File: src/rtl/hazard_ctrl.sv
// Pipeline hazard controller: outstanding-request tracking, load-use interlock,
// oldest-wins redirect flush. Optional watchdog under RVGA_HAZARD_WATCHDOG_EN.
module hazard_ctrl #(
  parameter int STAGES     = 6,
  parameter int DECODE_IDX = 1,
  parameter int PORTS      = 2,
  parameter int MAX_OUTST  = 2,
  parameter int LD_LAT     = 2,
  parameter int REG_W      = 5,
  parameter int TIMEOUT_W  = 8
) (
  input  logic              clk_i,
  input  logic              reset_i,
  input  logic [PORTS-1:0]  mem_req_v_i,
  input  logic [PORTS-1:0]  mem_resp_v_i,
  input  logic [PORTS-1:0]  mem_need_v_i,
  input  logic [STAGES-1:0] br_v_i,
  input  logic              ld_issue_v_i,
  input  logic [REG_W-1:0]  ld_rd_i,
  input  logic [1:0]        rs_v_i,
  input  logic [REG_W-1:0]  rs1_i,
  input  logic [REG_W-1:0]  rs2_i,
  output logic [STAGES-1:0] stall_v_o,
  output logic [STAGES-1:0] flush_v_o,
  output logic              bubble_v_o,
  output logic              mem_wait_v_o,
  output logic [PORTS-1:0]  mem_full_o,
  output logic              timeout_o
);

  localparam int CNT_W = $clog2(MAX_OUTST + 1);
  localparam logic [CNT_W-1:0] CNT_MAX = CNT_W'(MAX_OUTST);
  localparam logic [CNT_W-1:0] CNT_ONE = CNT_W'(1);

  logic [CNT_W-1:0]  r_cnt [PORTS];
  logic [LD_LAT-1:0] r_sh_v;
  logic [REG_W-1:0]  r_sh_rd [LD_LAT];

  logic [PORTS-1:0]  w_wait_p;
  logic [PORTS-1:0]  w_full;
  logic              w_mem_wait;
  logic [STAGES-1:0] w_flush_raw;
  logic [STAGES-1:0] w_flush;
  logic              w_hit;
  logic              w_bubble;
  logic [STAGES-1:0] w_stall;

  // Outstanding counters saturate at MAX_OUTST and never drop below zero.
  always_ff @(posedge clk_i) begin
    for (int p = 0; p < PORTS; p++) begin
      if (reset_i) begin
        r_cnt[p] <= '0;
      end else if (mem_req_v_i[p] && !mem_resp_v_i[p] && (r_cnt[p] != CNT_MAX)) begin
        r_cnt[p] <= r_cnt[p] + CNT_ONE;
      end else if (mem_resp_v_i[p] && !mem_req_v_i[p] && (r_cnt[p] != '0)) begin
        r_cnt[p] <= r_cnt[p] - CNT_ONE;
      end
    end
  end

  always_comb begin
    w_wait_p = '0;
    w_full   = '0;
    for (int p = 0; p < PORTS; p++) begin
      w_wait_p[p] = mem_need_v_i[p] & (r_cnt[p] != '0) & ~mem_resp_v_i[p];
      w_full[p]   = (r_cnt[p] == CNT_MAX);
    end
  end

  assign w_mem_wait = ~reset_i & (|w_wait_p);

  // Stage j is flushed when any older stage raises a redirect.
  always_comb begin
    logic v_older;
    v_older     = 1'b0;
    w_flush_raw = '0;
    for (int k = STAGES - 1; k >= 0; k--) begin
      w_flush_raw[k] = v_older;
      v_older        = v_older | br_v_i[k];
    end
  end

  assign w_flush = (reset_i || w_mem_wait) ? '0 : w_flush_raw;

  always_comb begin
    w_hit = 1'b0;
    for (int i = 0; i < LD_LAT; i++) begin
      if (r_sh_v[i] && (r_sh_rd[i] != '0) &&
          ((rs_v_i[0] && (r_sh_rd[i] == rs1_i)) ||
           (rs_v_i[1] && (r_sh_rd[i] == rs2_i)))) begin
        w_hit = 1'b1;
      end
    end
  end

  // A flush of the decode stage removes the consumer, so no interlock is needed.
  assign w_bubble = ~reset_i & ~w_mem_wait & w_hit & ~w_flush[DECODE_IDX];

  always_comb begin
    w_stall = '0;
    if (w_mem_wait) begin
      w_stall = '1;
    end else if (w_bubble) begin
      for (int k = 0; k <= DECODE_IDX; k++) begin
        w_stall[k] = 1'b1;
      end
    end
  end

  // Shadow entry i mirrors stage DECODE_IDX+1+i; an entry leaving a flushed stage dies.
  always_ff @(posedge clk_i) begin
    if (reset_i) begin
      r_sh_v <= '0;
      for (int i = 0; i < LD_LAT; i++) begin
        r_sh_rd[i] <= '0;
      end
    end else if (!w_mem_wait) begin
      r_sh_v[0]  <= ld_issue_v_i & ~w_hit & ~w_flush[DECODE_IDX];
      r_sh_rd[0] <= ld_rd_i;
      for (int i = 1; i < LD_LAT; i++) begin
        r_sh_v[i]  <= r_sh_v[i-1] & ~w_flush[DECODE_IDX+i];
        r_sh_rd[i] <= r_sh_rd[i-1];
      end
    end
  end

`ifdef RVGA_HAZARD_WATCHDOG_EN
  logic [TIMEOUT_W-1:0] r_wd;
  logic                 r_timeout;
  logic [TIMEOUT_W-1:0] w_wd_next;

  assign w_wd_next = (r_wd == '1) ? r_wd : r_wd + TIMEOUT_W'(1);

  always_ff @(posedge clk_i) begin
    if (reset_i) begin
      r_wd      <= '0;
      r_timeout <= 1'b0;
    end else if (w_mem_wait) begin
      r_wd <= w_wd_next;
      if (w_wd_next == '1) begin
        r_timeout <= 1'b1;
      end
    end else begin
      r_wd <= '0;
    end
  end

  assign timeout_o = ~reset_i & r_timeout;
`else
  assign timeout_o = 1'b0;
`endif

  assign stall_v_o    = w_stall;
  assign flush_v_o    = w_flush;
  assign bubble_v_o   = w_bubble;
  assign mem_wait_v_o = w_mem_wait;
  assign mem_full_o   = reset_i ? '0 : w_full;

endmodule

File: config.mk
export PLATFORM = ihp-sg13g2
export DESIGN_NAME = hazard_ctrl
export DESIGN_NICKNAME = d
export VERILOG_FILES = /design/src/rtl/hazard_ctrl.sv
export SDC_FILE = /design/constraint.sdc
export NUM_CORES = 1
export LEC_CHECK = 0
export BUFFER_PORTS_ARGS = -buffer_cell sg13g2_buf_4
export CORE_MARGIN = 22
export CORE_UTILIZATION = 46
export CTS_BUF_LIST = sg13g2_buf_2 sg13g2_buf_4 sg13g2_buf_8
export DETAILED_ROUTE_END_ITERATION = 8
export PLACE_DENSITY = 0.79
export SETUP_SLACK_MARGIN = 0.2
export SYNTH_ARGS = -nofsm -noshare
export SYNTH_HDL_FRONTEND = slang
export SYNTH_SLANG_ARGS = --single-unit
File: constraint.sdc
create_clock -name clk_i -period 1.1 [get_ports clk_i]
set_input_delay 0.11 -clock clk_i [delete_from_list [all_inputs] [get_ports clk_i]]
set_output_delay 0.11 -clock clk_i [all_outputs]
set_load 0.03 [all_outputs]
==> impl_metrics.json, run 1 <==
{
  "outcome": "complete, but fails checks",
  "violations": "setup timing",
  "grt-ovfl-total": 0,
  "n_fill_cell": 146,
  "synth_area_mm2": 0.00195,
  "setup_viol": 10,
  "worst-path-max-fanout": 3,
  "hold_path.class": "in -> reg",
  "die_x_um": 109,
  "taps": 0,
  "worstSetupPathType": "reg -> reg",
  "drv_fanout": 0,
  "fin_nets": 272,
  "p_leak_nw": 84.5,
  "finalHoldViolCount": 0,
  "crit_required_ns": 1.17,
  "whs_endpoint": "r_cnt[1][0]$_SDFFCE_PN0P_",
  "final_layout_size_suffix_gt1_frac": 0.349,
  "grt_max_degree": 9,
  "grt_setup_unrepaired": "yes",
  "setup.worst_path.end_class": "register",
  "dr.pass1.iters": 4,
  "mostFrequentLayoutCells": "buf_1 (34), buf_4 (33), xor2_1 (16), tiehi (16)",
  "wirelength_um": 5970,
  "hp-start": "reset_i",
  "dpl_cell_area_mm2": 0.00294,
  "viasPerCell": 5.61,
  "clockBufferDepth": 2,
  "die_area_mm2": 0.0119,
  "worst-r2r-setup-slack_ns": -0.37,
  "wl_per_cell_um": 25.1,
  "netlist_instances": 137,
  "cts_tree": "built",
  "stdcell_area_mm2": 0.00345,
  "startpoint_type": "register",
  "drtIter0Drc": 77,
  "yosysWarnings": 1,
  "finalCritPeriodShare": 1.34,
  "clock_latency_ns": 0.19,
  "initial_core_util": 0.468,
  "placementRows": 17,
  "worst_slack_ns": -0.370,
  "pre_cts_ws_ns": -0.163,
  "finClkSkew_ns": 0.00930,
  "ys_seq_elements": 16,
  "grt_use_total": 0.0655,
  "vias": 1334,
  "die_y_um": 109,
  "max_cap_violations": 0,
  "ctsRootBufferMaster": "buf_2",
  "arrival_ns": 1.54,
  "grt_pass1_wl_um": 8400,
  "p_per_area_mw_per_mm2": 418,
  "synth_cell_type_count": 23,
  "max-vdd-ir-drop_uv": 3170,
  "hold_path_depth": 2,
  "port_buffers": 45,
  "register_area_um2": 795,
  "cts_sinks": 16,
  "worst_pin_slew_ns": 0.196,
  "r2r-start": "r_sh_rd[0][8]$_SDFFCE_PN0P_",
  "antenna_left": 0,
  "core_mm2": 0.00416,
  "antenna_cells": 0,
  "slew_headroom": 0.922,
  "drt_drc_violations_left": 0,
  "pin_count": 49,
  "areaGrowthSynthToFinish_pct": 77.3,
  "h-tree-depth": 2,
  "mostFrequentLayoutCell": "buf_1",
  "gp_congestion": 0.555,
  "slew_viol_final": 0,
  "yosysSeqAreaShare": 0.403,
  "antenna_found_initial": 0,
  "synth-main-ff-cell": "dfrbpq_1",
  "clk_pin_slew_worst_paths_ns": 0.06,
  "cts_buffers": 5,
  "grt_pass1_vias": 1279,
  "dpl.hpwl_um": 4620,
  "syn_area_per_cell_um2": 14.2,
  "r2r_end": "r_sh_v[0]$_SDFFE_PP0N_",
  "r2r_cells": 12,
  "clock.fmax_mhz": 680,
  "multi_input_area_mm2": 0.00107,
  "fin_crit_ns": 1.47
}
state kept, by name (all words and copies together), names as in the netlist:
name / flops
r_sh_v: 2
r_sh_rd: 10
r_cnt: 4
critical path, stage by stage, from the launching register on:
cell and delay, ns:
dfrbpq_2 0.21, xor2_1 0.12, nor4_2 0.16, nand3_1 0.10, a221oi_1 0.18, buf_1 0.11, buf_1 0.07, buf_1 0.06
buf_1 0.06, buf_1 0.06, buf_1 0.06, or2_2 0.08, o21ai_1 0.06
kinds of logic (layout without fill, tap and decap cells):
kind of cell           Yosys count  in the layout  synth area share
other                            2             18           0.00746
multiplexers                     1              1           0.00932
AND/OR/NAND/NOR                 45             45             0.209
buffers and inverters           26            111            0.0848
XOR/XNOR                        20             20             0.149
AO/OA/AOI/OAI                   27             27             0.138
flip-flops                      16             16             0.403
power breakdown:
part           internal, mW  switching (mW)
Clock                0.0899           0.132
Sequential            0.822          0.0171
Combinational         0.215           0.165
Total                  1.13           0.314
Yosys cell counts, drive strengths merged (4+ instances only):
library cell	instances	area share
a22oi	10	0.056
buf	10	0.040
dfrbpq	16	0.40
inv	16	0.045
nand3	8	0.037
nor2	7	0.026
nor2b	10	0.047
nor3	5	0.023
nor4	5	0.028
o21ai	14	0.065
xnor2	4	0.030
xor2	16	0.12
through the flow:
| stage | total power, mW | instances | TNS (ns) | hold slack, ns | utilization |
|---|---|---|---|---|---|
| 2_1_floorplan | 0.993 | 153 | -0.316 | 0.166 | - |
| 3_3_place_gp | 1.13 | 222 | -0.378 | 0.276 | 0.707 |
| 3_5_place_dp | 1.15 | 222 | -0.553 | 0.279 | 0.707 |
| 4_1_cts | 1.37 | 233 | -1.78 | 0.0766 | 0.741 |
| 5_1_grt | 1.49 | 238 | -2.71 | 0.0826 | 0.829 |
| 6_report | 1.44 | 238 | -1.83 | 0.0937 | 0.829 |
per-layer routing:
metal	GRT usage	part of all wire	wire length, um
Metal2	0.181	0.56	3340
Metal3	0.0866	0.38	2240
Metal4	0.00848	0.065	388
Metal5	0	0	0
worst max path at each step:
stage,cells after the start,startpoint,end
2_1_floorplan,7,r_sh_rd[0][7]$_SDFFCE_PN0P_,stall_v_o[1]
3_3_place_gp,7,r_sh_rd[0][7]$_SDFFCE_PN0P_,stall_v_o[0]
3_5_place_dp,9,rs1_i[3],stall_v_o[1]
4_1_cts,7,r_sh_rd[0][7]$_SDFFCE_PN0P_,stall_v_o[1]
5_1_grt,12,r_sh_rd[0][6]$_SDFFCE_PN0P_,r_sh_v[0]$_SDFFE_PP0N_
6_report,12,r_sh_rd[0][8]$_SDFFCE_PN0P_,r_sh_v[0]$_SDFFE_PP0N_
final cells by class:
type / instances / area share
clock buffer: 5 / 0.0131
inverter: 16 / 0.0263
multi-input combinational: 93 / 0.310
sequential: 16 / 0.230
tie: 18 / 0.0379
timing repair buffer: 90 / 0.382
timing repair:
| action | CTS | global route |
|---|---|---|
| pin swaps | 7 | 16 |
| setup buffers | 6 | 5 |
| hold buffers | 0 | 0 |
| gates cloned | 0 | 0 |
| gates resized for setup | 7 | 33 |
| endpoints found under the setup margin | 27 | 27 |
(Power assumes the default switching activity.)
==> run 2, diff against run 1 <==
Settings changed: PLACE_DENSITY 0.79 to 0.9.
==> impl_metrics.json, run 2 (synthesized netlist as in run 1, its figures left out) <==
{
  "clock.fmax_mhz": 654,
  "seq_power_share": 0.571,
  "die_area_mm2": 0.0119,
  "die_x_um": 109,
  "worst-path-max-fanout": 3,
  "mostFrequentLayoutCells": "buf_4 (37), buf_1 (35), xor2_1 (16), tiehi (16), buf_2 (15)",
  "vias": 1335,
  "drtIter0Drc": 126,
  "areaGrowthSynthToFinish_pct": 73.6,
  "p_sw_mw": 0.316,
  "grt-ovfl-total": 0,
  "cts_buffers": 5,
  "clockBufferDepth": 2,
  "p_per_area_mw_per_mm2": 433,
  "initial_core_util": 0.468,
  "slowest_delay_ns": 0.21,
  "core_mm2": 0.00416,
  "grt_max_degree": 9,
  "cts_sinks": 16,
  "dr.pass1.iters": 4,
  "setup.worst_path.end_class": "output pin",
  "finalHoldViolCount": 0,
  "grt_pass1_wl_um": 8960,
  "finClkSkew_ns": 0.0117,
  "fin_setup_tns_ns": -2.18,
  "p_leak_nw": 88.0,
  "pin_count": 49,
  "grt_use_total": 0.0687,
  "max-vdd-ir-drop_uv": 3880,
  "worstSetupPathType": "reg -> out",
  "cp.depth": 10,
  "cell_internal_pwr_mw": 1.15,
  "hold_path.class": "in -> reg",
  "slowest_stage": "dfrbpq_2",
  "worst_slack_ns": -0.429,
  "cp_num_buf_inv": 4,
  "crit_path_cell_trace": "xor2_1 > nor4_2 > nand3_1 > a221oi_1 > buf_1 > nor2_2 > buf_1 > buf_2 > nor2_2 > buf_8",
  "startpoint": "r_sh_rd[0][7]$_SDFFCE_PN0P_",
  "placementRows": 17,
  "arrival_ns": 1.42,
  "fin_crit_ns": 1.53,
  "r2r_end": "r_sh_v[0]$_SDFFE_PP0N_",
  "violations": "setup timing",
  "r2r-start": "r_sh_rd[0][7]$_SDFFCE_PN0P_",
  "largest_reg_flops": 10,
  "max_cap_violations": 0,
  "cp_top_family": "simple AND/OR/NAND/NOR gates",
  "clock_latency_ns": 0.19,
  "cts_tree": "built",
  "fin_nets": 273,
  "worst-r2r-setup-slack_ns": -0.39,
  "finalCritPeriodShare": 1.39,
  "wl_per_cell_um": 24.8,
  "comb_power_share": 0.234,
  "regMostFlops": "r_sh_rd",
  "crit_required_ns": 0.99,
  "mostFrequentLayoutCell": "buf_4",
  "h-tree-depth": 2,
  "wirelength_um": 6010,
  "outcome": "complete, but fails checks",
  "die_y_um": 109,
  "ctsRootBufferMaster": "buf_2",
  "setup_viol": 9,
  "taps": 0,
  "startpoint_type": "register",
  "power_mw": 1.46,
  "worst_pin_slew_ns": 0.166,
  "gp_congestion": 0.545,
  "drv_fanout": 0,
  "largestRegisters": "r_sh_rd x10, r_cnt x4, r_sh_v x2",
  "dpl.hpwl_um": 4420,
  "pwr-share-clk": 0.195,
  "clk_pin_slew_worst_paths_ns": 0.06,
  "n_fill_cell": 149,
  "drt_drc_violations_left": 0,
  "slew_viol_final": 0,
  "final_layout_size_suffix_gt1_frac": 0.347,
  "critPathCapture": "bubble_v_o",
  "viasPerCell": 5.52,
  "antenna_found_initial": 0,
  "grt_setup_unrepaired": "yes",
  "p_sw_frac": 0.216,
  "antenna_left": 0,
  "slew_headroom": 0.934,
  "port_buffers": 45,
  "r2r_cells": 12,
  "grt_pass1_vias": 1315,
  "antenna_cells": 0
}
run 2: cell types whose count changed in the layout (fill, tap and decap cells not counted), moves of 3 or more:
cell	delta
buf_2	+6
buf_4	+4
buf_8	-7
nor4_1	+3
nor4_2	-3
run 2: stage by stage:
stage	worst slack [ns]	hold WS, ns	area (um2)	cells	util
after detailed placement	-0.194	0.273	2900	218	0.695
after global placement	-0.0924	0.270	2900	218	0.695
final	-0.429	0.0972	3380	242	0.812
after CTS	-0.358	0.0961	3300	236	0.793
after global routing	-0.598	0.0741	3380	242	0.812
after floorplan	-0.261	0.166	2100	153	-
run 2: power by group through the flow:
stage	clock [mW]	sequential [mW]	combinational (mW)
4_1_cts	0.282	0.836	0.330
6_report	0.286	0.836	0.342
5_1_grt	0.326	0.836	0.364
2_1_floorplan	0	0.852	0.141
3_5_place_dp	0	0.847	0.287
3_3_place_gp	0	0.845	0.273
run 2: layer usage:
layer,GRT usage,up-vias,wire length (um)
Metal5,0,-,0
Metal2,0.195,605,3380
Metal3,0.0874,72,2110
Metal1,-,658,-
Metal4,0.00888,0,510
run 2: timing repair:
action                                  CTS  global route
gates resized for setup                  27            10
hold buffers                              0             0
endpoints found under the hold margin     0             0
endpoints found under the setup margin   27            27
setup buffers                            10             6
pin swaps                                 6             6
run 2: cell type report:
type                       count  area (um2)  area share
clock buffer                   8        72.6      0.0215
tie                           18         131      0.0386
sequential                    16         793       0.235
timing repair buffer          91        1250       0.369
multi-input combinational     93        1040       0.308
inverter                      16        96.2      0.0284
run 2: worst min path at each step:
stage | slack [ns] | endpoint | cells past startpoint | startpoint
2_1_floorplan | 0.17 | r_cnt[0][0]$_DFFE_PP_ | 1 | reset_i
3_3_place_gp | 0.27 | r_cnt[1][0]$_SDFFCE_PN0P_ | 2 | reset_i
3_5_place_dp | 0.27 | r_cnt[0][0]$_DFFE_PP_ | 2 | reset_i
4_1_cts | 0.1 | r_cnt[0][0]$_DFFE_PP_ | 2 | reset_i
5_1_grt | 0.07 | r_cnt[0][1]$_DFFE_PP_ | 2 | reset_i
6_report | 0.1 | r_cnt[0][1]$_DFFE_PP_ | 2 | reset_i
==> run 3, diff against run 2 <==
Settings changed: BUFFER_PORTS_ARGS -buffer_cell sg13g2_buf_4 to -buffer_cell sg13g2_buf_2.
==> impl_metrics.json, run 3 (synthesized netlist as in run 1, its figures left out) <==
{
  "outcome": "complete, but fails checks",
  "violations": "setup timing",
  "areaGrowthSynthToFinish_pct": 65.1,
  "fin_nets": 265,
  "worst-path-max-fanout": 3,
  "final_layout_size_suffix_gt1_frac": 0.359,
  "worst-r2r-setup-slack_ns": 0,
  "register_area_um2": 795,
  "die_y_um": 109,
  "grt_max_degree": 9,
  "grt_pass1_wl_um": 8400,
  "largest_reg_flops": 10,
  "slowest_stage": "a221oi_1",
  "clockBufferDepth": 2,
  "die_area_mm2": 0.0119,
  "ctsRootBufferMaster": "buf_2",
  "antenna_found_initial": 0,
  "p_leak_nw": 91.0,
  "taps": 0,
  "regMostFlops": "r_sh_rd",
  "crit_path_cell_trace": "xor2_1 > nor4_1 > nand3_1 > a221oi_1 > nor2_2 > o21ai_1 > buf_2",
  "cts_buffers": 5,
  "p_per_area_mw_per_mm2": 456,
  "r2r_end": "r_sh_v[0]$_SDFFE_PP0N_",
  "arrival_ns": 1.32,
  "setup_viol": 10,
  "clock.fmax_mhz": 698,
  "max_cap_violations": 0,
  "slowest_delay_ns": 0.22,
  "fin_crit_ns": 1.43,
  "wl_per_cell_um": 25.0,
  "largestRegisters": "r_sh_rd x10, r_cnt x4, r_sh_v x2",
  "slew_headroom": 0.922,
  "drv_fanout": 0,
  "vias": 1286,
  "worst_slack_ns": -0.332,
  "finalCritPeriodShare": 1.30,
  "hold_path_depth": 3,
  "pin_count": 49,
  "hold_path.class": "in -> reg",
  "cp.depth": 7,
  "setup.worst_path.end_class": "output pin",
  "n_fill_cell": 179,
  "drtIter0Drc": 70,
  "cp_top_family": "compound AO/OA/AOI/OAI gates",
  "mostFrequentLayoutCells": "buf_2 (46), buf_1 (28), xor2_1 (16), tiehi (16), o21ai_1 (14)",
  "h-tree-depth": 2,
  "grt_pass1_vias": 1277,
  "multi_input_area_mm2": 0.00105,
  "dr_wl_metal4_um": 265,
  "wirelength_um": 5860,
  "core_mm2": 0.00416,
  "port_buffers": 45,
  "hp-start": "ld_rd_i[1]",
  "initial_core_util": 0.468,
  "finalHoldViolCount": 0,
  "antenna_cells": 0,
  "die_x_um": 109,
  "clock_latency_ns": 0.19,
  "stdcell_area_mm2": 0.00322,
  "worst_pin_slew_ns": 0.197,
  "cts_tree": "built",
  "dpl_cell_area_mm2": 0.00262,
  "cp_num_buf_inv": 1,
  "grt_use_total": 0.0646,
  "drt_drc_violations_left": 0,
  "dr_wl_metal3_um": 2240,
  "wl_metal2_um": 3350,
  "mostFrequentLayoutCell": "buf_2",
  "max-vdd-ir-drop_uv": 3820,
  "whs_endpoint": "r_sh_rd[0][1]$_SDFFCE_PN0P_",
  "finClkSkew_ns": 0.00622,
  "slew_viol_final": 0,
  "grt_setup_unrepaired": "yes",
  "fin_util": 0.772,
  "placementRows": 17,
  "dpl.hpwl_um": 3890,
  "worstSetupPathType": "reg -> out",
  "startpoint_type": "register",
  "antenna_left": 0,
  "viasPerCell": 5.50,
  "gp_congestion": 0.548,
  "crit_required_ns": 0.99,
  "clk_pin_slew_worst_paths_ns": 0.05,
  "grt-ovfl-total": 0,
  "cts_sinks": 16,
  "r2r-start": "r_sh_rd[0][8]$_SDFFCE_PN0P_",
  "cts_hold_buf": 0,
  "r2r_cells": 6,
  "dr.pass1.iters": 4
}
## run 3: cell types whose count changed in the layout (fill, tap and decap cells not counted), moves of 4 or more
cell and delta:
buf_4 -37, buf_2 +31, buf_1 -7, buf_8 +4
## run 3: repair_timing
| action | 4_1_cts | 5_1_grt |
|---|---|---|
| pin swaps | 11 | 11 |
| resized for setup | 43 | 12 |
| endpoints found under the setup margin | 26 | 27 |
| setup buffers | 7 | 3 |
## run 3: worst min-delay path, cell delays in order
cell and delay, ns:
buf_2 0.06, a22oi_1 0.07, inv_1 0.03
## run 3: power breakdown
group	switching [mW]	internal (mW)
clock	0.146	0.142
sequential	0.0154	0.821
combinational	0.160	0.181
## run 3: how the worst max path moves through the flow
stage / start / end / slack [ns]
after global placement: r_sh_rd[0][8]$_SDFFCE_PN0P_ / stall_v_o[1] / -0.08
after detailed placement: r_sh_rd[0][8]$_SDFFCE_PN0P_ / stall_v_o[1] / -0.10
after floorplan: r_sh_rd[0][7]$_SDFFCE_PN0P_ / stall_v_o[1] / -0.26
after CTS: r_sh_rd[0][7]$_SDFFCE_PN0P_ / stall_v_o[1] / -0.29
after global routing: r_sh_rd[0][8]$_SDFFCE_PN0P_ / stall_v_o[0] / -0.42
final: r_sh_rd[0][8]$_SDFFCE_PN0P_ / stall_v_o[1] / -0.33
## run 3: cell type report
type                       count  share of cell area
inverter                      16              0.0288
timing repair buffer          83               0.336
clock buffer                   8              0.0226
sequential                    16               0.247
tie                           18              0.0406
multi-input combinational     93               0.325
## run 3: stage by stage
step | total power [mW] | setup WS (ns) | instances | setup TNS [ns] | hold slack, ns
6_report | 1.47 | -0.332 | 234 | -1.39 | 0.114
5_1_grt | 1.53 | -0.419 | 234 | -2.20 | 0.100
4_1_cts | 1.44 | -0.287 | 231 | -1.11 | 0.0941
3_5_place_dp | 1.09 | -0.101 | 216 | -0.299 | 0.291
3_3_place_gp | 1.08 | -0.0802 | 216 | -0.239 | 0.286
2_1_floorplan | 0.993 | -0.261 | 153 | -0.316 | 0.166
## run 3: per-layer routing
metal   global-route usage  up-vias  part of all wire
Metal5                   0        -                 0
Metal1                   -      642                 -
Metal4                   0        0             0.045
Metal3              0.0901       47              0.38
Metal2               0.181      597              0.57
